The PDK used here is ASAP7 with modified .lib files: the timing, capacitance and power values were changed, while the .lef, .gds and wire RC files are unchanged. All results below are for the modified .lib, and differ from what the original PDK gives.

<file path="src/rtl/spi_pkg.sv">
// Shared SPI slave definitions: mode decoding, FSM state encoding and the underrun fill byte.
package spi_pkg;

  localparam int SPI_MODE0 = 0;
  localparam int SPI_MODE1 = 1;
  localparam int SPI_MODE2 = 2;
  localparam int SPI_MODE3 = 3;

  localparam logic [7:0] UNDERRUN_BYTE = 8'hFF;

  typedef enum logic {
    ST_IDLE   = 1'b0,
    ST_ACTIVE = 1'b1
  } state_e;

  function automatic logic f_cpol(input int mode);
    return mode[1];
  endfunction

  function automatic logic f_cpha(input int mode);
    return mode[0];
  endfunction

endpackage

</file>
<file path="src/rtl/spi_sync_edge.sv">
// N-stage synchronizer with registered-history edge pulses; latency STAGES cycles to the pulse.
// Reset value is a parameter so an idle line never produces a false edge on reset release.
module spi_sync_edge #(
  parameter int   STAGES  = 2,
  parameter logic RST_VAL = 1'b0
) (
  input  logic clk_i,
  input  logic rst_ni,
  input  logic d_i,
  output logic rise_o,
  output logic fall_o
);

  logic [STAGES-1:0] sync_q;
  logic              prev_q;
  logic              level;

  always_ff @(posedge clk_i or negedge rst_ni) begin
    if (!rst_ni) begin
      sync_q <= {STAGES{RST_VAL}};
      prev_q <= RST_VAL;
    end else begin
      sync_q <= {sync_q[STAGES-2:0], d_i};
      prev_q <= sync_q[STAGES-1];
    end
  end

  assign level  = sync_q[STAGES-1];
  assign rise_o = level & ~prev_q;
  assign fall_o = ~level & prev_q;

endmodule

</file>
<file path="src/rtl/spi_slave.sv">
// SPI slave endpoint: oversampled SCLK/CS_n/MOSI, byte strobe c_SYNC_STAGES+1 cycles after an edge.
// TX side is a single holding register; o_TX_READY is low while it is full, writes then ignored.
module spi_slave
  import spi_pkg::*;
#(
  parameter int c_SPI_MODE    = 3,
  parameter int c_SYNC_STAGES = 2
) (
  input  logic       i_CLK,
  input  logic       i_RESET_n,
  input  logic       i_SPI_CLK,
  input  logic       i_SPI_CS_n,
  input  logic       i_SPI_MOSI,
  output logic       o_SPI_MISO,
  output logic       o_SPI_MISO_EN,
  input  logic [7:0] i_TX_BYTE,
  input  logic       i_TX_DV,
  output logic       o_TX_READY,
  output logic       o_RX_DV,
  output logic [7:0] o_RX_BYTE
);

  localparam logic CPOL        = f_cpol(c_SPI_MODE);
  localparam logic CPHA        = f_cpha(c_SPI_MODE);
  localparam logic SAMPLE_RISE = (CPOL == CPHA);

  state_e                   state_q, state_d;
  logic                     sclk_rise, sclk_fall, cs_rise, cs_fall;
  logic [c_SYNC_STAGES-1:0] mosi_sync_q;
  logic                     mosi_s;
  logic [2:0]               bit_cnt_q, bit_cnt_d;
  logic [6:0]               rx_sr_q, rx_sr_d;
  logic [7:0]               rx_byte_q, rx_byte_d;
  logic                     rx_dv_q, rx_dv_d;
  logic [7:0]               tx_sr_q, tx_sr_d;
  logic                     miso_q, miso_d;
  logic [7:0]               hold_q, hold_d;
  logic                     hold_vld_q, hold_vld_d;
  logic                     active, cs_start, sample_edge, shift_edge, load;
  logic [7:0]               load_byte;

  spi_sync_edge #(.STAGES(c_SYNC_STAGES), .RST_VAL(CPOL)) u_sclk_sync (
    .clk_i (i_CLK),
    .rst_ni(i_RESET_n),
    .d_i   (i_SPI_CLK),
    .rise_o(sclk_rise),
    .fall_o(sclk_fall)
  );

  spi_sync_edge #(.STAGES(c_SYNC_STAGES), .RST_VAL(1'b1)) u_cs_sync (
    .clk_i (i_CLK),
    .rst_ni(i_RESET_n),
    .d_i   (i_SPI_CS_n),
    .rise_o(cs_rise),
    .fall_o(cs_fall)
  );

  // Same depth as SCLK so the sampled MOSI lines up with the detected edge.
  always_ff @(posedge i_CLK or negedge i_RESET_n) begin
    if (!i_RESET_n) mosi_sync_q <= '0;
    else            mosi_sync_q <= {mosi_sync_q[c_SYNC_STAGES-2:0], i_SPI_MOSI};
  end
  assign mosi_s = mosi_sync_q[c_SYNC_STAGES-1];

  always_ff @(posedge i_CLK or negedge i_RESET_n) begin
    if (!i_RESET_n) state_q <= ST_IDLE;
    else            state_q <= state_d;
  end

  always_comb begin
    state_d = state_q;
    case (state_q)
      ST_IDLE:   if (cs_fall) state_d = ST_ACTIVE;
      ST_ACTIVE: if (cs_rise) state_d = ST_IDLE;
      default:   state_d = ST_IDLE;
    endcase
  end

  always_comb begin
    active        = (state_q == ST_ACTIVE);
    o_SPI_MISO_EN = active;
    o_SPI_MISO    = active & miso_q;
  end

  always_comb begin
    cs_start    = (state_q == ST_IDLE) && cs_fall;
    sample_edge = active && (SAMPLE_RISE ? sclk_rise : sclk_fall);
    shift_edge  = active && (SAMPLE_RISE ? sclk_fall : sclk_rise);
    load        = cs_start || (sample_edge && (bit_cnt_q == 3'd7));
    load_byte   = hold_vld_q ? hold_q : UNDERRUN_BYTE;

    bit_cnt_d  = bit_cnt_q;
    rx_sr_d    = rx_sr_q;
    rx_byte_d  = rx_byte_q;
    rx_dv_d    = 1'b0;
    tx_sr_d    = tx_sr_q;
    miso_d     = miso_q;
    hold_d     = hold_q;
    hold_vld_d = hold_vld_q;

    if (cs_start) bit_cnt_d = 3'd0;

    if (sample_edge) begin
      rx_sr_d   = {rx_sr_q[5:0], mosi_s};
      bit_cnt_d = bit_cnt_q + 3'd1;
      if (bit_cnt_q == 3'd7) begin
        rx_byte_d = {rx_sr_q, mosi_s};
        rx_dv_d   = 1'b1;
      end
    end

    // CPHA=0 already presented bit 7 at load, so the shift edge closing a byte must not advance.
    if (shift_edge && (CPHA || (bit_cnt_q != 3'd0))) begin
      miso_d  = tx_sr_q[7];
      tx_sr_d = {tx_sr_q[6:0], 1'b0};
    end

    if (load) begin
      hold_vld_d = 1'b0;
      if (CPHA) begin
        tx_sr_d = load_byte;
      end else begin
        miso_d  = load_byte[7];
        tx_sr_d = {load_byte[6:0], 1'b0};
      end
    end

    // Evaluated after the load so a same-cycle write lands in holding for the next byte.
    if (i_TX_DV && !hold_vld_q) begin
      hold_d     = i_TX_BYTE;
      hold_vld_d = 1'b1;
    end
  end

  always_ff @(posedge i_CLK or negedge i_RESET_n) begin
    if (!i_RESET_n) begin
      bit_cnt_q  <= 3'd0;
      rx_sr_q    <= 7'd0;
      rx_byte_q  <= 8'h00;
      rx_dv_q    <= 1'b0;
      tx_sr_q    <= 8'h00;
      miso_q     <= 1'b0;
      hold_q     <= 8'h00;
      hold_vld_q <= 1'b0;
    end else begin
      bit_cnt_q  <= bit_cnt_d;
      rx_sr_q    <= rx_sr_d;
      rx_byte_q  <= rx_byte_d;
      rx_dv_q    <= rx_dv_d;
      tx_sr_q    <= tx_sr_d;
      miso_q     <= miso_d;
      hold_q     <= hold_d;
      hold_vld_q <= hold_vld_d;
    end
  end

  assign o_RX_DV    = rx_dv_q;
  assign o_RX_BYTE  = rx_byte_q;
  assign o_TX_READY = ~hold_vld_q;

endmodule
</file>
<file path="config.mk">
export PLATFORM = asap7
export DESIGN_NAME = spi_slave
export DESIGN_NICKNAME = d
export VERILOG_FILES = /design/src/rtl/spi_pkg.sv /design/src/rtl/spi_sync_edge.sv /design/src/rtl/spi_slave.sv
export SDC_FILE = /design/constraint.sdc
export NUM_CORES = 1
export LEC_CHECK = 0
export BC_NLDM_LIB_FILES = /design/modified/asap7sc7p5t_AO_RVT_FF_nldm_211120.lib /design/modified/asap7sc7p5t_INVBUF_RVT_FF_nldm_220122.lib /design/modified/asap7sc7p5t_OA_RVT_FF_nldm_211120.lib /design/modified/asap7sc7p5t_SIMPLE_RVT_FF_nldm_211120.lib /design/modified/asap7sc7p5t_SEQ_RVT_FF_nldm_220123.lib
export BUFFER_PORTS_ARGS = -buffer_cell BUFx2_ASAP7_75t_R
export CAP_MARGIN = 5
export CORE_MARGIN = 2
export CORE_UTILIZATION = 50
export CORNER = BC
export DETAILED_ROUTE_END_ITERATION = 8
export PLACE_DENSITY = 0.72
export SETUP_SLACK_MARGIN = 2.0
export SLEW_MARGIN = 30
export SYNTH_ARGS = -nofsm -noshare
export SYNTH_HDL_FRONTEND = slang
export SYNTH_SLANG_ARGS = --single-unit
</file>
<file path="constraint.sdc">
# times in ps, capacitances in fF
create_clock -name i_CLK -period 200 [get_ports i_CLK]
set_clock_uncertainty 15 [all_clocks]
set_input_delay 20 -clock i_CLK [delete_from_list [all_inputs] [get_ports i_CLK]]
set_output_delay 20 -clock i_CLK [all_outputs]
set_load 1 [all_outputs]
</file>
<file path="asap7_excerpts/config.mk">
# Excerpt of asap7/config.mk
# A value set with ?= is a default, which the design's own settings replace.
export DONT_USE_CELLS          = *x1p*_ASAP7* *xp*_ASAP7*
export DONT_USE_CELLS          += SDF* ICG*
export IO_PLACER_H             ?= M4
export IO_PLACER_V             ?= M5
export MIN_ROUTING_LAYER       ?= M2
export MIN_CLK_ROUTING_LAYER   ?= M4
export MAX_ROUTING_LAYER       ?= M7
</file>
<file path="asap7_excerpts/tech.lef">
# Excerpt of asap7/lef/asap7_tech_1x_201209.lef
LAYER M2
  TYPE ROUTING ;
  DIRECTION HORIZONTAL ;
  WIDTH 0.018 ;
  PITCH 0.045 0.036 ;
END M2
LAYER M3
  TYPE ROUTING ;
  DIRECTION VERTICAL ;
  PITCH 0.036 ;
  WIDTH 0.018 ;
END M3
LAYER M4
  TYPE ROUTING ;
  DIRECTION HORIZONTAL ;
  PITCH 0.048 ;
  WIDTH 0.024 ;
END M4
LAYER M5
  TYPE ROUTING ;
  DIRECTION VERTICAL ;
  PITCH 0.048 ;
  WIDTH 0.024 ;
END M5
LAYER M6
  TYPE ROUTING ;
  DIRECTION HORIZONTAL ;
  PITCH 0.064 ;
  WIDTH 0.032 ;
END M6
LAYER M7
  TYPE ROUTING ;
  DIRECTION VERTICAL ;
  PITCH 0.064 ;
  WIDTH 0.032 ;
  TYPE ROUTING ;
  DIRECTION VERTICAL ;
END M7
# Excerpt of asap7/lef/asap7sc7p5t_28_R_1x_220121a.lef
SITE asap7sc7p5t
  CLASS CORE ;
  SIZE 0.054 BY 0.270 ;
END asap7sc7p5t
</file>
<file path="asap7_excerpts/setRC.tcl">
# Excerpt of asap7/setRC.tcl
# Resistance in kohm and capacitance in fF, per um of wire. Final timing uses extracted values instead.
set_layer_rc -layer M2 -resistance 4.62311E-02 -capacitance 1.84542E-01
set_layer_rc -layer M3 -resistance 3.63251E-02 -capacitance 1.53955E-01
set_layer_rc -layer M4 -resistance 2.03083E-02 -capacitance 1.89434E-01
set_layer_rc -layer M5 -resistance 1.93005E-02 -capacitance 1.71593E-01
set_layer_rc -layer M6 -resistance 1.18619E-02 -capacitance 1.76146E-01
set_layer_rc -layer M7 -resistance 1.25311E-02 -capacitance 1.47030E-01
set_wire_rc -signal -resistance 3.23151E-02 -capacitance 1.73323E-01
set_wire_rc -clock -resistance 5.13971E-02 -capacitance 1.44549E-01
</file>
<file path="asap7_excerpts/modified/cells.lib">
/* modified .lib (not the original values) */
/* An excerpt, not the whole library; the values are the modified ones that the flow read. It holds,
   for a selection of cell families, the type with the most total area after synthesis of the first
   run. Some cells of the worst setup path after synthesis of the first run are included. Delay
   tables are given for some arcs of that path, cut to the rows and columns near its slews and
   loads. Where several tables fit an arc's edges, the slowest sets its delay; tables that set no
   delay on this path are left out. The other tables are samples, cut to their first index points.
   Units and nominal conditions, the same in each file, are given once. Other cells, attributes and
   tables are omitted. */
/* /design/modified/asap7sc7p5t_AO_RVT_FF_nldm_211120.lib (modified) */
library (asap7sc7p5t_AO_RVT_FF_nldm_211120) {
  delay_model : table_lookup;
  capacitive_load_unit (1,ff);
  leakage_power_unit : "1pW";
  time_unit : "1ps";
  voltage_unit : "1V";
  input_threshold_pct_fall : 50;
  input_threshold_pct_rise : 50;
  nom_voltage : 0.77;
  output_threshold_pct_fall : 50;
  output_threshold_pct_rise : 50;
  slew_lower_threshold_pct_fall : 10;
  slew_lower_threshold_pct_rise : 10;
  slew_upper_threshold_pct_fall : 90;
  slew_upper_threshold_pct_rise : 90;
  lu_table_template (delay_template_7x7_x1) {
    variable_1 : input_net_transition;
    variable_2 : total_output_net_capacitance;
  }
  power_lut_template (power_template_7x7_x1) {
    variable_1 : input_transition_time;
    variable_2 : total_output_net_capacitance;
  }
  cell (AOI21x1_ASAP7_75t_R) {
    area : 0.11664;
    leakage_power () {
      value : 38.7804;
    }
    pin (Y) {
      direction : output;
      function : "(!A1 * !B) + (!A2 * !B)";
      timing () {
        related_pin : "A1";
        timing_sense : negative_unate;
        timing_type : combinational;
        cell_rise (delay_template_7x7_x1) {
          index_1 ("5, 10");
          index_2 ("0.36, 0.72");
          values ( \
            "3.40184, 3.99249", \
            "3.93776, 4.59438" \
          );
        }
      }
      internal_power () {
        related_pin : "B";
        when : "(!A1 * !A2)";
        rise_power (power_template_7x7_x1) {
          index_1 ("5, 10, 20");
          index_2 ("0.36, 0.72, 1.44");
          values ( \
            "0.181888, 0.184566, 0.187349", \
            "0.178827, 0.180313, 0.182934", \
            "0.181204, 0.181736, 0.182689" \
          );
        }
      }
    }
    pin (A1) {
      direction : input;
      capacitance : 1.14061;
      rise_capacitance : 1.12542;
      fall_capacitance : 1.14061;
    }
    pin (A2) {
      direction : input;
      capacitance : 1.00259;
      rise_capacitance : 1.00173;
      fall_capacitance : 1.00259;
    }
    pin (B) {
      direction : input;
      capacitance : 1.14229;
      rise_capacitance : 1.14229;
      fall_capacitance : 1.14;
    }
  }
}
/* /design/modified/asap7sc7p5t_INVBUF_RVT_FF_nldm_220122.lib (modified) */
library (asap7sc7p5t_INVBUF_RVT_FF_nldm_211120) {
  lu_table_template (delay_template_7x7_x1) {
    variable_1 : input_net_transition;
    variable_2 : total_output_net_capacitance;
  }
  cell (BUFx2_ASAP7_75t_R) {
    area : 0.0729;
    leakage_power () {
      value : 37.4008;
    }
    pin (Y) {
      direction : output;
      function : "A";
    }
    pin (A) {
      direction : input;
      capacitance : 0.594353;
      rise_capacitance : 0.594353;
      fall_capacitance : 0.594007;
    }
  }
  cell (BUFx3_ASAP7_75t_R) {
    area : 0.08748;
    pin (Y) {
      direction : output;
      function : "A";
      timing () {
        related_pin : "A";
        timing_sense : positive_unate;
        timing_type : combinational;
        cell_fall (delay_template_7x7_x1) {
          index_1 ("10, 20, 40");
          index_2 ("2.88, 5.76, 11.52, 23.04");
          values ( \
            "13.5527, 15.9372, 20.1608, 28.1599", \
            "16.2635, 18.6525, 22.8874, 30.8801", \
            "20.4103, 22.9052, 27.2234, 35.254" \
          );
        }
      }
    }
    pin (A) {
      direction : input;
      capacitance : 0.714318;
      rise_capacitance : 0.714167;
      fall_capacitance : 0.714318;
    }
  }
  cell (INVx1_ASAP7_75t_R) {
    area : 0.04374;
    leakage_power () {
      value : 15.0035;
    }
    pin (Y) {
      direction : output;
      function : "!A";
      timing () {
        related_pin : "A";
        timing_sense : negative_unate;
        timing_type : combinational;
        cell_rise (delay_template_7x7_x1) {
          index_1 ("5, 10, 20");
          index_2 ("0.72, 1.44, 2.88");
          values ( \
            "3.50068, 4.83177, 7.43825", \
            "4.49689, 5.96524, 8.55998", \
            "5.90671, 7.85713, 10.9305" \
          );
        }
      }
    }
    pin (A) {
      direction : input;
      capacitance : 0.642693;
      rise_capacitance : 0.642657;
      fall_capacitance : 0.642693;
    }
  }
}
/* /design/modified/asap7sc7p5t_OA_RVT_FF_nldm_211120.lib (modified) */
library (asap7sc7p5t_OA_RVT_FF_nldm_211120) {
  lu_table_template (delay_template_7x7_x1) {
    variable_1 : input_net_transition;
    variable_2 : total_output_net_capacitance;
  }
  power_lut_template (power_template_7x7_x1) {
    variable_1 : input_transition_time;
    variable_2 : total_output_net_capacitance;
  }
  cell (OA21x2_ASAP7_75t_R) {
    area : 0.10206;
    leakage_power () {
      value : 61.5644;
    }
    pin (Y) {
      direction : output;
      function : "(A1 * B) + (A2 * B)";
      timing () {
        related_pin : "B";
        timing_sense : positive_unate;
        timing_type : combinational;
        when : "(A1 * !A2)";
        cell_rise (delay_template_7x7_x1) {
          index_1 ("10, 20");
          index_2 ("1.44, 2.88");
          values ( \
            "15.4248, 17.7192", \
            "17.0384, 19.3296" \
          );
        }
      }
      internal_power () {
        related_pin : "B";
        when : "(!A1 * A2)";
        rise_power (power_template_7x7_x1) {
          index_1 ("5, 10");
          index_2 ("1.44, 2.88, 5.76");
          values ( \
            "0.13266, 0.138799, 0.14564", \
            "0.129055, 0.134787, 0.141992" \
          );
        }
      }
    }
    pin (A1) {
      direction : input;
      capacitance : 0.643091;
      rise_capacitance : 0.634525;
      fall_capacitance : 0.643091;
    }
    pin (A2) {
      direction : input;
      capacitance : 0.67443;
      rise_capacitance : 0.67443;
      fall_capacitance : 0.674358;
    }
    pin (B) {
      direction : input;
      capacitance : 0.661774;
      rise_capacitance : 0.661774;
      fall_capacitance : 0.654422;
    }
  }
  cell (OAI21x1_ASAP7_75t_R) {
    area : 0.11664;
    pin (Y) {
      direction : output;
      function : "(!A1 * !A2) + (!B)";
      timing () {
        related_pin : "A2";
        timing_sense : negative_unate;
        timing_type : combinational;
        cell_rise (delay_template_7x7_x1) {
          index_1 ("5, 10, 20");
          index_2 ("0.72, 1.44, 2.88");
          values ( \
            "6.86024, 8.55036, 11.8747", \
            "7.91725, 9.63135, 12.9704", \
            "9.56007, 11.518, 15.1279" \
          );
        }
      }
    }
    pin (A1) {
      direction : input;
      capacitance : 1.28878;
      rise_capacitance : 1.28878;
      fall_capacitance : 1.27392;
    }
    pin (A2) {
      direction : input;
      capacitance : 1.12208;
      rise_capacitance : 1.12071;
      fall_capacitance : 1.12208;
    }
    pin (B) {
      direction : input;
      capacitance : 1.43405;
      rise_capacitance : 1.4334;
      fall_capacitance : 1.43405;
    }
  }
}
/* /design/modified/asap7sc7p5t_SIMPLE_RVT_FF_nldm_211120.lib (modified) */
library (asap7sc7p5t_SIMPLE_RVT_FF_nldm_250407) {
  lu_table_template (delay_template_7x7) {
    variable_1 : input_net_transition;
    variable_2 : total_output_net_capacitance;
  }
  cell (AND4x1_ASAP7_75t_R) {
    area : 0.10206;
    cell_leakage_power : 32.8585;
    leakage_power () {
      value : 32.8585;
    }
    pin (Y) {
      direction : output;
      function : "(A * B * C * D)";
      timing () {
        related_pin : "A";
        timing_sense : positive_unate;
        timing_type : combinational;
        cell_rise (delay_template_7x7) {
          index_1 ("5, 10, 20");
          index_2 ("0.72, 1.44, 2.88");
          values ( \
            "13.5144, 15.5629, 19.0017", \
            "14.3362, 16.3839, 19.8141", \
            "16.176, 18.2143, 21.6342" \
          );
        }
      }
    }
    pin (A) {
      direction : input;
      capacitance : 0.697045;
      rise_capacitance : 0.695771;
      fall_capacitance : 0.697045;
    }
    pin (B) {
      direction : input;
      capacitance : 0.650691;
      rise_capacitance : 0.650691;
      fall_capacitance : 0.639515;
    }
    pin (C) {
      direction : input;
      capacitance : 0.648838;
      rise_capacitance : 0.648838;
      fall_capacitance : 0.63667;
    }
    pin (D) {
      direction : input;
      capacitance : 0.667859;
      rise_capacitance : 0.667859;
      fall_capacitance : 0.654919;
    }
  }
  cell (MAJx2_ASAP7_75t_R) {
    area : 0.13122;
    cell_leakage_power : 91.3443;
    leakage_power () {
      value : 91.3443;
    }
    pin (Y) {
      direction : output;
      function : "(A * B) + (A * C) + (B * C)";
      timing () {
        related_pin : "A";
        timing_sense : positive_unate;
        timing_type : combinational;
        cell_rise (delay_template_7x7) {
          index_1 ("5, 10, 20");
          index_2 ("1.44, 2.88, 5.76");
          values ( \
            "10.0475, 11.602, 14.2612", \
            "10.9207, 12.4728, 15.1256", \
            "12.6481, 14.1956, 16.8422" \
          );
        }
      }
    }
    pin (A) {
      direction : input;
      capacitance : 0.52147;
      rise_capacitance : 0.52147;
      fall_capacitance : 0.521229;
    }
    pin (B) {
      direction : input;
      capacitance : 0.988053;
      rise_capacitance : 0.979324;
      fall_capacitance : 0.988053;
    }
    pin (C) {
      direction : input;
      capacitance : 0.850877;
      rise_capacitance : 0.848863;
      fall_capacitance : 0.850877;
    }
  }
  cell (NAND2x1_ASAP7_75t_R) {
    area : 0.08748;
    cell_leakage_power : 31.3998;
    leakage_power () {
      value : 31.3998;
    }
    pin (Y) {
      direction : output;
      function : "(!A) + (!B)";
      timing () {
        related_pin : "A";
        timing_sense : negative_unate;
        timing_type : combinational;
        cell_rise (delay_template_7x7) {
          index_1 ("5, 10");
          index_2 ("0.72, 1.44, 2.88");
          values ( \
            "8.06514, 10.1475, 14.1953", \
            "9.76974, 11.8645, 15.9399" \
          );
        }
      }
    }
    pin (A) {
      direction : input;
      capacitance : 0.895553;
      rise_capacitance : 0.895553;
      fall_capacitance : 0.867607;
    }
    pin (B) {
      direction : input;
      capacitance : 0.896856;
      rise_capacitance : 0.89552;
      fall_capacitance : 0.896856;
    }
  }
  cell (NOR2x2_ASAP7_75t_R) {
    area : 0.1458;
    cell_leakage_power : 43.1217;
    leakage_power () {
      value : 43.1217;
    }
    pin (Y) {
      direction : output;
      function : "(!A * !B)";
      timing () {
        related_pin : "A";
        timing_sense : negative_unate;
        timing_type : combinational;
        cell_rise (delay_template_7x7) {
          index_1 ("5, 10, 20");
          index_2 ("1.44, 2.88");
          values ( \
            "5.12228, 6.56842", \
            "6.02362, 7.5201", \
            "7.18753, 8.97757" \
          );
        }
      }
    }
    pin (A) {
      direction : input;
      capacitance : 2.00289;
      rise_capacitance : 1.93684;
      fall_capacitance : 2.00289;
    }
    pin (B) {
      direction : input;
      capacitance : 2.11525;
      rise_capacitance : 2.11525;
      fall_capacitance : 2.11124;
    }
  }
  cell (OR3x1_ASAP7_75t_R) {
    area : 0.08748;
    cell_leakage_power : 28.3946;
    leakage_power () {
      value : 28.3946;
    }
    pin (Y) {
      direction : output;
      function : "(A) + (B) + (C)";
      timing () {
        related_pin : "A";
        timing_sense : positive_unate;
        timing_type : combinational;
        cell_fall (delay_template_7x7) {
          index_1 ("10, 20");
          index_2 ("0.72, 1.44, 2.88");
          values ( \
            "20.5767, 23.3104, 27.8682", \
            "23.6245, 26.3559, 30.9139" \
          );
        }
      }
    }
    pin (A) {
      direction : input;
      capacitance : 0.522956;
      rise_capacitance : 0.522956;
      fall_capacitance : 0.521974;
    }
    pin (B) {
      direction : input;
      capacitance : 0.49055;
      rise_capacitance : 0.481168;
      fall_capacitance : 0.49055;
    }
    pin (C) {
      direction : input;
      capacitance : 0.517014;
      rise_capacitance : 0.50653;
      fall_capacitance : 0.517014;
    }
  }
  cell (TIEHIx1_ASAP7_75t_R) {
    area : 0.04374;
    cell_leakage_power : 0.518908;
    leakage_power () {
      value : 0.518908;
    }
    pin (H) {
      direction : output;
      function : "1";
    }
  }
}
/* /design/modified/asap7sc7p5t_SEQ_RVT_FF_nldm_220123.lib (modified) */
library (asap7sc7p5t_SEQ_RVT_FF_nldm_220123) {
  lu_table_template (delay_template_7x7) {
    variable_1 : input_net_transition;
    variable_2 : total_output_net_capacitance;
  }
  power_lut_template (passive_power_template_7x1) {
    variable_1 : input_transition_time;
  }
  cell (DFFASRHQNx1_ASAP7_75t_R) {
    area : 0.37908;
    leakage_power () {
      value : 154.444;
    }
    pin (QN) {
      direction : output;
      function : "IQN";
      timing () {
        related_pin : "CLK";
        timing_sense : non_unate;
        timing_type : rising_edge;
        cell_fall (delay_template_7x7) {
          index_1 ("5, 10, 20");
          index_2 ("0.72, 1.44, 2.88, 5.76");
          values ( \
            "28.1222, 31.1393, 36.0026, 43.4202", \
            "29.302, 32.323, 37.1868, 44.6022", \
            "31.4597, 34.4759, 39.3463, 46.7621" \
          );
        }
      }
    }
    pin (CLK) {
      direction : input;
      capacitance : 0.493089;
      rise_capacitance : 0.493089;
      fall_capacitance : 0.492899;
      internal_power () {
        when : "(!D * !RESETN * !SETN * !QN)";
        rise_power (passive_power_template_7x1) {
          index_1 ("5, 10");
          values ( \
            "0.19401, 0.191203" \
          );
        }
      }
    }
    pin (D) {
      direction : input;
      capacitance : 0.61096;
      rise_capacitance : 0.61096;
      fall_capacitance : 0.608101;
    }
    pin (RESETN) {
      direction : input;
      capacitance : 0.786851;
      rise_capacitance : 0.786851;
      fall_capacitance : 0.784297;
    }
    pin (SETN) {
      direction : input;
      capacitance : 1.14117;
      rise_capacitance : 1.13887;
      fall_capacitance : 1.14117;
    }
    ff (IQN,IQNN) {
      clear : "!SETN";
      clocked_on : "CLK";
      next_state : "!D";
      preset : "!RESETN";
    }
  }
}
</file>
The following results are with the modified .lib, not the original.
* Yosys cells after proc, flatten, opt, wreduce, memory -nomap -nowiden
Cells that the tools add are included.
Word-level totals: latch bits 0, output and inout bits 12, input port bits 14, RAM bits 0, word-level logic and storage cells 50, register bits 46, bits in read-only memories 0, memories kept 0
Operators by class: add/subtract/negate cells 1, divide/modulo/power cells 0, reductions and logical operators 11, bitwise operators 11, shifts and indexed selects 0, equality and inequality tests 1, multiply operators 0, mux-type cells 12, order comparisons 0
Operator list (count):
- $mux W8 | 3
- $mux W1 | 6
- $mux W3 | 2
- $not A1 Y1 | 6
- $reduce_bool A2 Y1 | 3
- $and A1 B1 Y1 | 5
- $logic_and A1 B1 Y1 | 5
- $add A3 B1 Y3 const B | 1
- $eq A3 B3 Y1 const B | 1
- $pmux W1 S2 | 1
- $reduce_and A2 Y1 | 1
- $logic_not A1 Y1 | 1
- $logic_or A1 B1 Y1 | 1

* Logic depth before layout (Yosys ltp)
Gate-level depths: netlist of the first run.
depth in word-level cells 7, depth in mapped cells 6, mapped depth without buffers 4

* Cells and area by module
From an unflattened synthesis of the first run, not the netlist that was laid out.
Second synthesis, totals: cell total of the unflattened synthesis 189, area total of the unflattened synthesis 30.458 µm²
Modules (own cells, without submodules):
- spi_slave | area each 27.367 µm², sequential area each 15.163 µm², times used 1, cells each 173
- spi_sync_edge | area each 1.545 µm², sequential area each 1.137 µm², times used 2, cells each 8

* Worst setup path before layout of the first run
No wires, ideal clock.
path type flip-flop to flip-flop, from register u_sclk_sync.sync_q[1], to register bit_cnt_q[1], clock period less this slack 146.5 ps, arrival time 120.3 ps, library setup time 11.2 ps, buffers on the path 2, setup slack 53.5 ps, cell stages (with the launch flop) 6, required time 173.8 ps, cell sequence DFFASRHQNx1 -> BUFx3 -> OR3x1 -> BUFx3 -> OAI21x1 -> OA21x2
Between the ends: cells in the longest elaborated chain, start to end 3, elaborated cells on any way between the ends 4, classes of those cells mux: 1; bitwise: 1; reduce/logical: 2
Ends and longest elaborated chain:
- start, declared | line spi_sync_edge.sv:14 | logic [STAGES-1:0] sync_q;
- start signal, assigned | line spi_sync_edge.sv:20 | sync_q <= {STAGES{RST_VAL}};
- start signal, assigned | line spi_sync_edge.sv:23 | sync_q <= {sync_q[STAGES-2:0], d_i};
- $and A1 B1 Y1 * | line spi_sync_edge.sv:29 | assign rise_o = level & ~prev_q;
- $logic_and A1 B1 Y1 * | line spi_slave.sv:87 | sample_edge = active && (SAMPLE_RISE ? sclk_rise : sclk_fall);
- $mux W3 / $reduce_bool A2 Y1 (equally long branches)
- end signal, assigned | line spi_slave.sv:146 | bit_cnt_q <= bit_cnt_d;
- end, declared | line spi_slave.sv:31 | logic [2:0] bit_cnt_q, bit_cnt_d;
Every way passes the cells marked *; elsewhere a longest branch is shown, timed or not. A chain may end at the register's enable or synchronous reset.

* Worst setup path after layout of the first run
from register state_q, in the netlist o_SPI_MISO_EN, to register tx_sr_q[1]
Between the ends: cells in the longest elaborated chain, start to end 4, elaborated cells on any way between the ends 8, classes of those cells mux: 1; bitwise: 1; reduce/logical: 6
Ends and longest elaborated chain:
- start, declared | line spi_slave.sv:27 | state_e state_q, state_d;
- start signal, assigned | line spi_slave.sv:67 | else state_q <= state_d;
- $logic_and A1 B1 Y1 / $not A1 Y1 (equally long branches) | line spi_slave.sv:87, spi_slave.sv:86
- $logic_and A1 B1 Y1 (on tied branches) | line spi_slave.sv:89, spi_slave.sv:86
- $logic_or A1 B1 Y1 | line spi_slave.sv:89 | load = cs_start || (sample_edge && (bit_cnt_q == 3'd7));
- $mux W8 / $reduce_bool A2 Y1 (equally long branches)
- end signal, assigned | line spi_slave.sv:150 | tx_sr_q <= tx_sr_d;
- end, declared | line spi_slave.sv:35 | logic [7:0] tx_sr_q, tx_sr_d;
Parallel ways exist; a longest one is shown, timed or not.

* Use of the excerpt's cells after synthesis of the first run
Cells by type:
- DFFASRHQNx1 | count 46, total area 17.438 µm²
- AOI21x1 | count 16, total area 1.866 µm²
- OA21x2 | count 17, total area 1.735 µm²
- NAND2x1 | count 18, total area 1.575 µm²
- INVx1 | count 22, total area 0.962 µm²
- AND4x1 | count 8, total area 0.816 µm²
- OAI21x1 | count 4, total area 0.467 µm²
- BUFx2 | count 4, total area 0.292 µm²
- NOR2x2 | count 2, total area 0.292 µm²
- BUFx3 | count 2, total area 0.175 µm²
- OR3x1 | count 2, total area 0.175 µm²
- MAJx2 | count 1, total area 0.131 µm²
- TIEHIx1 | count 1, total area 0.044 µm²
- types not in the excerpt (11) | count 34, total area 3.455 µm²
- all cells | count 177, total area 29.422 µm²

* Cell delays on the worst setup path before layout of the first run
No wires, ideal clock.
Start of the path: path type flip-flop to flip-flop, launch clock arrival 0.0 ps
Arcs:
- DFFASRHQNx1 | pins CLK to QN, edge in and out rise to fall, input slew 0.0 ps, fanout 2, output load 2.72 fF, cell delay 34.3 ps
- BUFx3 | pins A to Y, edge in and out fall to fall, input slew 20.0 ps, fanout 10, output load 6.68 fF, cell delay 19.3 ps
- OR3x1 | pins A to Y, edge in and out fall to fall, input slew 12.7 ps, fanout 2, output load 1.17 fF, cell delay 23.1 ps
- BUFx3 | pins A to Y, edge in and out fall to fall, input slew 11.6 ps, fanout 10, output load 10.54 fF, cell delay 19.9 ps
- OAI21x1 | pins A2 to Y, edge in and out fall to rise, input slew 18.0 ps, fanout 1, output load 0.66 fF, cell delay 9.1 ps
- OA21x2 | pins B to Y, edge in and out rise to rise, input slew 13.0 ps, fanout 1, output load 0.61 fF, cell delay 14.6 ps
End of the path: arrival time 120.3 ps, required time 173.8 ps, setup slack 53.5 ps

The following results are with the modified .lib, not the original.
==> key figures, run 1 <==
Final layout
  • Count of nets after finishing: ~300
  • Fin util: 0.6790
  • Diodes inserted: 0
  • Syn-to-layout area delta: 28.10%
  • Share of post-route cells with drive strength above 1: 0.3671

Setup path
  • Crit-path cells: NOR2x2, AND4x2, NOR2x2, AOI21x1
  • CP arrival: approximately 180 ps
  • Setup CP Type: reg2reg
  • Worst R2R Setup Slack: 34 ps
  • CP max FO: 26
  • Most common cell on crit path: NOR2x2
  • Setup crit end kind: flip-flop
  • Max stage delay on crit path: 49 ps
  • CP startpoint kind: flip-flop
  • Crit path required time: between 200 and 250 ps
  • Slowest CP cell: DFFASRHQNx1

STA
  • Worst Max-Slew Pin Slew: around 110 ps
  • Max-slew headroom: 0.6716
  • Final WS setup: roughly 34 ps
  • RSZ-0062 raised after global routing: false
  • Final period utilization: 0.8300
  • Fmax: around 6000 MHz
  • Tmin final: roughly 170 ps
  • Count of final setup violators: 0
  • Setup TNS: 0 ps
  • Pins over their slew limit: 0
  • Hold Vio Cnt, Final: 0

Placement
  • Post-DP HPWL: roughly 330 um
  • GPL Wtd Cong: roughly 0.53
  • Dpl ws: about 38 ps
  • I/O Buffers: 25

CTS
  • CTS resizes: 0
  • Root Buffer Master: BUFx2
  • CTS tree: built
  • CTS sink cnt: 46
  • Num CTS Buffers: 5
  • Post-CTS setup buffer count: 0
  • CTS clock-pin slew for the worst setup and hold paths: roughly 28 ps
  • Clock buffer depth: 2
  • Later-pin clock latency in the skew report: 36 ps
  • Htree depth: 2

Power
  • Leak: just over 10 nW
  • Power per cell area: approximately 18000 mW/mm^2
  • Pwr Total: approximately 690 uW
  • Worst vdd ir: roughly 3.8 mV

Global route
  • Pin count of the biggest net entering global routing: 27
  • Grt total ovfl: 0
  • First-pass GRT wire length: 794 um
  • Vias in the first global route: around 1800
  • Total GRT Usage: 0.04441

Flow run
  • Max Cap Viol: 0

Die
  • Number of I/O pins: 26
  • Core Region: ~56 um^2
  • Die width: 11.67 um
  • Die area: between 100 and 150 um^2
  • Die Y: between 10 and 15 um
  • Starting Density: 0.5301
  • # rows: 27

Routing
  • Via count: slightly below 2000
  • Detail Route Antenna Nets: 0
  • Drt via density: 5.726
  • Initial DRT Pass Iterations: 2
  • Residual DRC count: 0
  • Iteration-0 DRC count of the detailed router: 48
  • Routed len/inst: approximately 1.4 um
  • Routed wire length: between 400 and 500 um

Worst hold path
  • Min-delay worst type: in2reg

Yosys
  • Post-synthesis cell area: approximately 29 um^2
  • Synth warn: 1
  • Post-Syn Instances: 177
  • Sequential fraction of the synthesis area: 0.5927
  • Synth area leader: DFFASRHQNx1
  • Synth cell types: 24
  • #FFs+latches synth: between 40 and 50
  • Yosys top cell area share: 0.5927
  • Area contributors post-synth: DFFASRHQNx1, AOI21x1, OA21x2
  • Mapped Avg Cell Area: about 0.17 um^2

Run status
  • Status: completed
## sequential cells by signal, indices dropped and copies added, names as in the netlist, 2 cells and up
signal / cells
bit_cnt_q: 3
hold_q: 8
mosi_sync_q: 2
o_RX_BYTE: 8
rx_sr_q: 7
tx_sr_q: 8
u_cs_sync.sync_q: 2
u_sclk_sync.sync_q: 2
## cell type report
cell class	instances	area, um^2
repair buffers	65	4.811
fillers	290	17.82
multi-input cells	99	10.10
inverters	22	0.9623
well taps	54	1.575
flip-flops and latches	46	17.44
clock buffers	6	0.5978
clock inverters	2	0.1895
tie cells	46	2.012
## layer usage
layer / GRT usage / vias up / wire [um]
M1: - / 764 / -
M2: 0.1018 / 1049 / 189
M3: 0.08132 / 116 / 217
M4: 0.02084 / 18 / 47
M5: 0.01387 / 0 / 16
M6: 0 / 0 / 0
M7: 0 / - / 0
## synthesized netlist by cell type
cell type    instances
AO21x1               7
TIEHIx1              1
OR3x1                2
OA21x2              17
AND4x2               1
OAI21x1              4
BUFx3                2
NOR2x2               2
BUFx2                4
AO21x2               1
MAJx2                1
OA211x2              8
INVx1               22
AND2x2               1
BUFx6f               2
OR2x2                1
AO32x1               2
AOI21x1             16
NAND2x1             18
NOR2x1               2
AND4x1               8
AND3x1               8
DFFASRHQNx1         46
BUFx4f               1
## path summary, 6_finish.rpt
path	from	end	cells after the start
setup / recovery	o_SPI_MISO_EN	tx_sr_q[1]	4
hold / removal	i_TX_BYTE[0]	hold_q[0]	4
setup reg to reg	o_SPI_MISO_EN	tx_sr_q[1]	4
hold reg to reg	u_sclk_sync.sync_q[0]	u_sclk_sync.sync_q[1]	1
max in group asynchronous	i_RESET_n	bit_cnt_q[0]	5
min in group asynchronous	i_RESET_n	o_RX_BYTE[0]	5
## repair_timing
action / in CTS / in global routing
hold buffers: 33 / 2
endpoints found under the hold margin: 39 / 2
setup endpoints to repair: 0 / 0
## cell families (layout without fill, tap and decap cells)
logic type	after synthesis	count (layout)	share of synthesized area
flops	46	46	0.5927
compound gates	55	55	0.2022
fa+ha+maj	1	1	0.004460
other cells	1	46	0.001487
simple gates	43	43	0.1368
buf+inv	31	95	0.06244
## report_power, final
| group | total, mW | internal, mW | switching, mW |
|---|---|---|---|
| Clock | 0.163 | 0.0489 | 0.115 |
| Sequential | 0.322 | 0.253 | 0.0697 |
| Combinational | 0.204 | 0.0861 | 0.118 |
| Total | 0.689 | 0.388 | 0.302 |
## cells in the final DEF, fill, tap and decap left out, types with 2 or more instances in the layout
master,count
OR3x1,2
DFFASRHQNx1,46
OA21x2,17
NAND2x1,18
BUFx2,65
INVx1,22
TIEHIx1,46
BUFx3,5
AND3x1,8
NOR2x1,2
OAI21x1,4
NOR2x2,2
AO21x1,7
OA211x2,8
AND4x1,8
AO32x1,2
AOI21x1,16
## stage by stage
stage | area, um^2 | std cells | hold slack (ps)
after CTS | 37.54 | 338 | 0.2159
final | 37.69 | 340 | 1.595
after detailed placement | 34.35 | 297 | 6.986
after global routing | 37.69 | 340 | 0.05897
after floorplan | 31.39 | 222 | -14.86
after global placement | 34.35 | 297 | 6.907
## critical path: cells and delay by family, from the launching register on
family,cells,cell delay [ps]
and+or+nand+nor,3,82
DFF,1,49
AOI/OAI and AO/OA,1,6
Power figures use the tool's default switching activity.
==> inputs of run 2 (changes only) <==
--- a/config.mk
+++ b/config.mk
@@ -5,6 +5,7 @@
 export SDC_FILE = /design/constraint.sdc
 export NUM_CORES = 1
 export LEC_CHECK = 0
+export ABC_AREA = 1
 export BC_NLDM_LIB_FILES = /design/modified/asap7sc7p5t_AO_RVT_FF_nldm_211120.lib /design/modified/asap7sc7p5t_INVBUF_RVT_FF_nldm_220122.lib /design/modified/asap7sc7p5t_OA_RVT_FF_nldm_211120.lib /design/modified/asap7sc7p5t_SIMPLE_RVT_FF_nldm_211120.lib /design/modified/asap7sc7p5t_SEQ_RVT_FF_nldm_220123.lib
 export BUFFER_PORTS_ARGS = -buffer_cell BUFx2_ASAP7_75t_R
 export CAP_MARGIN = 5
@@ -12,7 +13,7 @@
 export CORE_UTILIZATION = 50
 export CORNER = BC
 export DETAILED_ROUTE_END_ITERATION = 8
-export PLACE_DENSITY = 0.72
+export PLACE_DENSITY = 0.74
 export SETUP_SLACK_MARGIN = 2.0
 export SLEW_MARGIN = 30
 export SYNTH_ARGS = -nofsm -noshare
==> constraint.sdc (replaced) <==
# times in ps, capacitances in fF
create_clock -name i_CLK -period 140 [get_ports i_CLK]
set_clock_uncertainty 15 [all_clocks]
set_input_delay 14 -clock i_CLK [delete_from_list [all_inputs] [get_ports i_CLK]]
set_output_delay 14 -clock i_CLK [all_outputs]
set_load 1 [all_outputs]
The following results are with the modified .lib, not the original.
==> run 2 against run 1 <==
  * The flow now finishes with violations (negative setup slack)
  * Count of clock-buffer cells in the layout shrank 1
  * Maximum frequency grew 18%
  * Sequential cell count is the same
  * Sequential power grew 27%
  * Design area grew 9.8%
  * Final cell count grew 15%
  * Global-route usage grew 0.14 points
  * Synthesized cell count grew 14%
  * Worst setup slack lost 35 ps
  * Synthesized area grew 5.0%
  * Non-clock buffer count grew 23
  * Sequential share of layout area shrank 4.1 points
  * Largest cell class unchanged
==> key figures, run 2 <==
Run status
  • Status: finished with violations
  • Violations in the final reports: negative setup slack

Global route
  • Vias in the first global route: 1954 (+12%)
  • M3 usage: 0.08951 (+0.008187)
  • Grt total ovfl: 0 (unchanged)
  • Total GRT Usage: 0.04585 (+0.001442)
  • GR Util M2: 0.1007 (-0.001085)
  • First-pass GRT wire length: 851 um (+7.2%)
  • M4 Use GR: 0.02166 (+0.0008243)
  • Gr busiest metal: M2
  • Pin count of the biggest net entering global routing: 20 (-26%)

Final layout
  • Final non-filler cell total: 391 (+15%)
  • Syn-to-layout area delta: 34.00%
  • Count of nets after finishing: 348 (+16%)
  • Diodes inserted: 0 (unchanged)
  • Most common cell after layout, fill and taps aside: BUFx2
  • Share of post-route cells with drive strength above 1: 0.3522 (-0.01489)
  • Most frequent cells in the layout: BUFx2, DFFASRHQNx1, TIEHIx1
  • Fin util: 0.7039 (+0.02486)

Die
  • Die area: 140.6 um^2 (+3.2%)
  • Starting Density: 0.5253 (-0.004783)
  • Number of I/O pins: 26 (unchanged)
  • Die width: 11.86 um (+1.6%)
  • Core Region: 58.79 um^2 (+5.9%)
  • # rows: 28 (+3.7%)
  • Die Y: 11.86 um (+1.6%)

STA
  • Pins over their slew limit: 0 (unchanged)
  • Final WS setup: -1.112 ps (-35.10 ps)
  • RSZ-0062 raised after global routing: true
  • Final period utilization: 1.008 (+0.1779)
  • WHS: 2.338 ps (+0.7432 ps)
  • Tmin final: 141.1 ps (-24.90 ps)
  • Max-slew headroom: 0.8704 (+0.1987)
  • Fmax: 7087 MHz (+18%)
  • Count of final setup violators: 7 (+7)
  • Hold Vio Cnt, Final: 0 (unchanged)
  • Worst Max-Slew Pin Slew: 41.49 ps (-63.59 ps)
  • Setup TNS: -4.136 ps (-4.136 ps)

Yosys
  • Synth Flop Type: DFFASRHQNx1
  • Post-synthesis cell area: 30.88 um^2 (+5.0%)
  • Sequential fraction of the synthesis area: 0.5647 (-0.02798)
  • Area contributors post-synth: DFFASRHQNx1, NOR2x1, INVx1
  • Synth warn: 1 (unchanged)
  • Async set-reset flop share out of synthesis: 1.000 (unchanged)
  • Synth cell types: 24 (unchanged)
  • Post-Syn Instances: 201 (+14%)
  • Top cells by count, synth: DFFASRHQNx1, INVx1, NOR2x1, AO21x1, NAND2x1
  • Top-count cell post-synth: DFFASRHQNx1
  • #FFs+latches synth: 46 (unchanged)
  • Yosys top cell area share: 0.5647 (-0.02798)
  • Synth area leader: DFFASRHQNx1
  • Mapped Avg Cell Area: 0.1536 um^2 (-7.6%)

CTS
  • CTS sink cnt: 46 (unchanged)
  • Clock buffer depth: 2 (unchanged)
  • Later-pin clock latency in the skew report: 37 ps (about the same)
  • CTS clock-pin slew for the worst setup and hold paths: 27 ps (about the same)
  • Root Buffer Master: BUFx2
  • Num CTS Buffers: 5 (unchanged)
  • CTS tree: built
  • Htree depth: 2 (unchanged)

Routing
  • Via count: 2044 (+5.0%)
  • Iteration-0 DRC count of the detailed router: 26 (-46%)
  • Detail Route Antenna Nets: 0 (unchanged)
  • Residual DRC count: 0 (unchanged)
  • Drt via density: 5.228 (-8.7%)
  • Routed len/inst: 1.281 um (-7.5%)
  • Initial DRT Pass Iterations: 4 (+2)
  • Routed wire length: 501 um (+6.4%)

Setup path
  • Worst R2R Setup Slack: -1 ps (-35 ps)
  • CP max FO: 4 (-85%)
  • CP top delay family: buffers and inverters
  • Setup CP Type: reg2reg
  • Worst Path Buf+Inv: 5 (+5)
  • CP arrival: 154 ps (-23 ps)
  • Crit-path cells: BUFx3, INVx3, NOR3x2, AOI21x1, BUFx3, NOR2x1, INVx1, AOI22x1, INVx2
  • Slowest CP cell: DFFASRHQNx1
  • Most common cell on crit path: BUFx3
  • Max stage delay on crit path: 41 ps (-8 ps)
  • Setup crit end kind: flip-flop
  • Reg-to-Reg Start: o_SPI_MISO_EN
  • Crit. Startpoint: o_SPI_MISO_EN
  • CP startpoint kind: flip-flop
  • Crit path required time: 153 ps (-58 ps)

Placement
  • GPL Wtd Cong: 0.5493 (+3.6%)
  • I/O Buffers: 25 (unchanged)
  • Placed insts: 333 (+12%)
  • Post-DP HPWL: 344.6 um (+3.8%)

Power
  • Pwr Total: 1.049 mW (+52%)
  • Worst vdd ir: 6.021 mV (+58%)
  • Power per cell area: 25350 mW/mm^2 (+39%)
  • Leak: 10.19 nW (+0.46%)

Flow run
  • Max Cap Viol: 0 (unchanged)

Worst hold path
  • Min-delay worst type: in2reg
  • Min-Delay Startpoint: i_SPI_MOSI
## run 2: kinds of logic after synthesis
group                    Yosys count  share of synthesized area
AND/OR/NAND/NOR                   54                     0.1841
AO/OA/AOI/OAI                     45                     0.1516
buffers and inverters             54                    0.09396
other                              1                   0.001416
flip-flops                        46                     0.5647
adder cells (fa/ha/maj)            1                   0.004249
## run 2: final cells by class
| class | count | area, um^2 |
|---|---|---|
| flip-flops and latches | 46 | 17.44 |
| fillers | 314 | 17.41 |
| multi-input cells | 100 | 10.56 |
| repair buffers | 88 | 6.984 |
| inverters | 47 | 2.143 |
| tie cells | 46 | 2.012 |
| well taps | 56 | 1.633 |
| clock buffers | 5 | 0.3645 |
| clock inverters | 3 | 0.2479 |
## run 2: repair_timing
item                                    in CTS  in global routing
hold buffers                                46                  1
pin swaps                                    3                  0
gates cloned                                 0                  0
hold endpoints to repair                    57                  6
gates resized for setup                      4                  5
setup buffers                                2                  1
endpoints found under the setup margin       9                 13
## run 2: routing by layer
metal  routed length [um]  vias to the layer above  share of wire
M7                      0                        -              0
M6                      0                        0              0
M5                     14                        0          0.028
M4                     46                       18          0.092
M3                    247                       74           0.49
M2                    193                     1122           0.39
M1                      -                      830              -
## run 2: where the power goes
group          internal, mW  switching, mW  leakage (nW)
Combinational         0.179          0.254          5.82
Clock                0.0400          0.167         0.176
Sequential            0.334         0.0755          4.19
Total                 0.553          0.496          10.2
## run 2: worst min-delay path, delay by kind of cell
kind | cells | cell delay (ps)
buf+inv | 5 | 51
## run 2: worst paths after layout
kind	depth (start not counted)	to
worst max register to register	9	tx_sr_q[7]
worst min register to register	1	u_cs_sync.sync_q[1]
min in group asynchronous	6	o_RX_DV
worst min-delay path	5	mosi_sync_q[0]
worst max-delay path	9	tx_sr_q[7]
max in group asynchronous	7	u_sclk_sync.sync_q[0]
## run 2: stage by stage
step	area (um^2)	setup slack, ps
2_1_floorplan	32.85	3.701
3_3_place_gp	36.73	2.616
3_5_place_dp	36.73	-0.04120
4_1_cts	41.01	-1.652
5_1_grt	41.38	-5.992
6_report	41.38	-1.112
==> inputs of run 3 (changes only) <==
--- a/config.mk
+++ b/config.mk
@@ -12,6 +12,7 @@
 export CORE_MARGIN = 2
 export CORE_UTILIZATION = 50
 export CORNER = BC
+export CTS_BUF_LIST = BUFx8_ASAP7_75t_R
 export DETAILED_ROUTE_END_ITERATION = 8
 export PLACE_DENSITY = 0.74
 export SETUP_SLACK_MARGIN = 2.0
The following results are with the modified .lib, not the original.
==> run 3 against run 2 <==
  * The run now ends clean
  * Non-clock buffer count is 8 lower
  * Design area down 0.78%
  * Sequential power barely moved
  * Utilization down 0.55 points
  * Critical endpoint is now tx_sr_q[3]
  * Count of clock-buffer cells in the layout stayed put
  * Register-to-register slack improved by 7 ps
  * Maximum frequency up 5.1%
  * Power grew 4.5%
  * Global-route usage is essentially flat
  * Via count shrank 1.2%
  * Final cell count shrank 2.0%
==> key figures, run 3 (synthesis gave the netlist of run 2 again) <==
CTS
  • Root Buffer Master: BUFx8
  • CTS tree: built
  • Htree depth: 2 (unchanged)
  • CTS clock-pin slew for the worst setup and hold paths: 13 ps (-15 ps)
  • CTS sink cnt: 46 (unchanged)
  • Num CTS Buffers: 5 (unchanged)
  • Later-pin clock latency in the skew report: 33 ps (-4 ps)
  • Clock buffer depth: 2 (unchanged)

Placement
  • Post-DP HPWL: 344.6 um (unchanged)
  • Dpl ws: -0.04120 ps (unchanged)
  • GPL Wtd Cong: 0.5493 (unchanged)
  • I/O Buffers: 25 (unchanged)

Routing
  • Drt via density: 5.274 (+0.89%)
  • Iteration-0 DRC count of the detailed router: 28 (+7.7%)
  • Routed len/inst: 1.266 um (-1.2%)
  • Routed wire length: 485 um (-3.2%)
  • M4 wire length: 47 um (+2.2%)
  • M2 layer wirelength in the final routing: 186 um (-3.6%)
  • Detail Route Antenna Nets: 0 (unchanged)
  • Residual DRC count: 0 (unchanged)
  • Via count: 2020 (-1.2%)
  • Initial DRT Pass Iterations: 4 (unchanged)
  • DR top layer: M5
  • Routed wl M3: 235 um (-4.9%)

Setup path
  • Crit-path cells: INVx1, NOR3x2, AOI21x1, BUFx3, NAND2x1, AOI22x1, INVx1
  • CP arrival: 141 ps (-13 ps)
  • Setup CP Type: reg2reg
  • Slowest CP cell: DFFASRHQNx1
  • Worst Path Buf+Inv: 3 (-2)
  • Most common cell on crit path: INVx1
  • CP max FO: 7 (+3)
  • Max stage delay on crit path: 38 ps (-3 ps)
  • CP top delay family: flip-flops
  • Setup crit end kind: flip-flop
  • CP startpoint kind: flip-flop
  • Crit path required time: 147 ps (-6 ps)

Final layout
  • Most frequent cells in the layout: BUFx2, DFFASRHQNx1, TIEHIx1
  • Syn-to-layout area delta: 32.96%
  • Diodes inserted: 0 (unchanged)
  • Share of post-route cells with drive strength above 1: 0.3333 (-0.01891)
  • Count of nets after finishing: 340 (-2.3%)
  • Most common cell after layout, fill and taps aside: BUFx2

STA
  • Count of final setup violators: 0 (-7)
  • Worst Max-Slew Pin Slew: 69.87 ps (+28.39 ps)
  • Final WS setup: 5.704 ps (+6.816 ps)
  • RSZ-0062 raised after global routing: true
  • Hold Vio Cnt, Final: 0 (unchanged)
  • Max-slew headroom: 0.7816 (-0.08871)
  • Pins over their slew limit: 0 (unchanged)
  • WHS: 0.9304 ps (-1.408 ps)
  • Tmin final: 134.3 ps (-6.816 ps)
  • Final period utilization: 0.9593 (-0.04868)
  • Fmax: 7446 MHz (+5.1%)

Die
  • Starting Density: 0.5253 (unchanged)
  • Die width: 11.86 um (unchanged)
  • Core Region: 58.79 um^2 (unchanged)
  • Die area: 140.6 um^2 (unchanged)
  • Number of I/O pins: 26 (unchanged)
  • # rows: 28 (unchanged)
  • Die Y: 11.86 um (unchanged)

Global route
  • Total GRT Usage: 0.04615 (+0.0003003)
  • First-pass GRT wire length: 844 um (-0.82%)
  • Grt total ovfl: 0 (unchanged)
  • Vias in the first global route: 1937 (-0.87%)
  • Pin count of the biggest net entering global routing: 20 (unchanged)

Power
  • Leak: 10.03 nW (-1.5%)
  • Pwr Total: 1.097 mW (+4.5%)
  • Worst vdd ir: 7.777 mV (+29%)
  • Power per cell area: 26710 mW/mm^2 (+5.4%)

Run status
  • Status: completed

Worst hold path
  • Min-delay worst type: in2reg

Flow run
  • Max Cap Viol: 0 (unchanged)
## run 3: cell types whose count changed in the layout (fill, tap and decap cells not counted), sizes merged
cell  previous run  this run
BUF             93        85
## run 3: metrics by stage
step,setup TNS (ps),instances,area (um^2),utilization
floorplan,0,246,32.85,-
global placement,0,333,36.73,0.6248
detailed placement,-0.04120,333,36.73,0.6248
CTS,0,384,41.00,0.6974
global route,0,383,41.06,0.6984
finish,0,383,41.06,0.6984
## run 3: cell type report
type	count	area, um^2
clock buffer	5	0.8748
clock inverter	3	0.2479
fill	300	17.73
inverter	47	2.129
multi-input combinational	100	10.63
sequential	46	17.44
tap	56	1.633
tie	46	2.012
timing repair buffer	80	6.094
## run 3: repair_timing
item | CTS | global route
setup buffers | 1 | 0
setup endpoints to repair | 7 | 7
hold endpoints to repair | 57 | 0
hold buffers | 42 | 0
gates resized for setup | 0 | 2
## run 3: final timing paths
kind                                          start                     to  slack (ps)  cells past startpoint
worst min-delay path                   i_TX_BYTE[0]              hold_q[0]         0.9                      4
max in group asynchronous                 i_RESET_n  u_sclk_sync.sync_q[0]          63                      6
worst min register to register  u_cs_sync.sync_q[0]    u_cs_sync.sync_q[1]           6                      1
worst max-delay path             u_sclk_sync.prev_q             tx_sr_q[3]           6                      7
worst max register to register   u_sclk_sync.prev_q             tx_sr_q[3]           6                      7
min in group asynchronous                 i_RESET_n                o_RX_DV           3                      5
## run 3: report_power, final
group / internal, mW / switching, mW
Combinational: 0.158 / 0.246
Sequential: 0.336 / 0.0727
Clock: 0.113 / 0.171
## run 3: layer usage
layer  vias to the layer above  global-route usage
M1                         813                   -
M4                          16             0.02253
M5                           0             0.01543
M7                           -                   0
M3                          90             0.08973
M2                        1101             0.09882
M6                           0                   0
## run 3: worst min-delay path: stages
cell and delay [ps]:
BUFx2 9, BUFx2 10, BUFx2 10, OA21x2 14
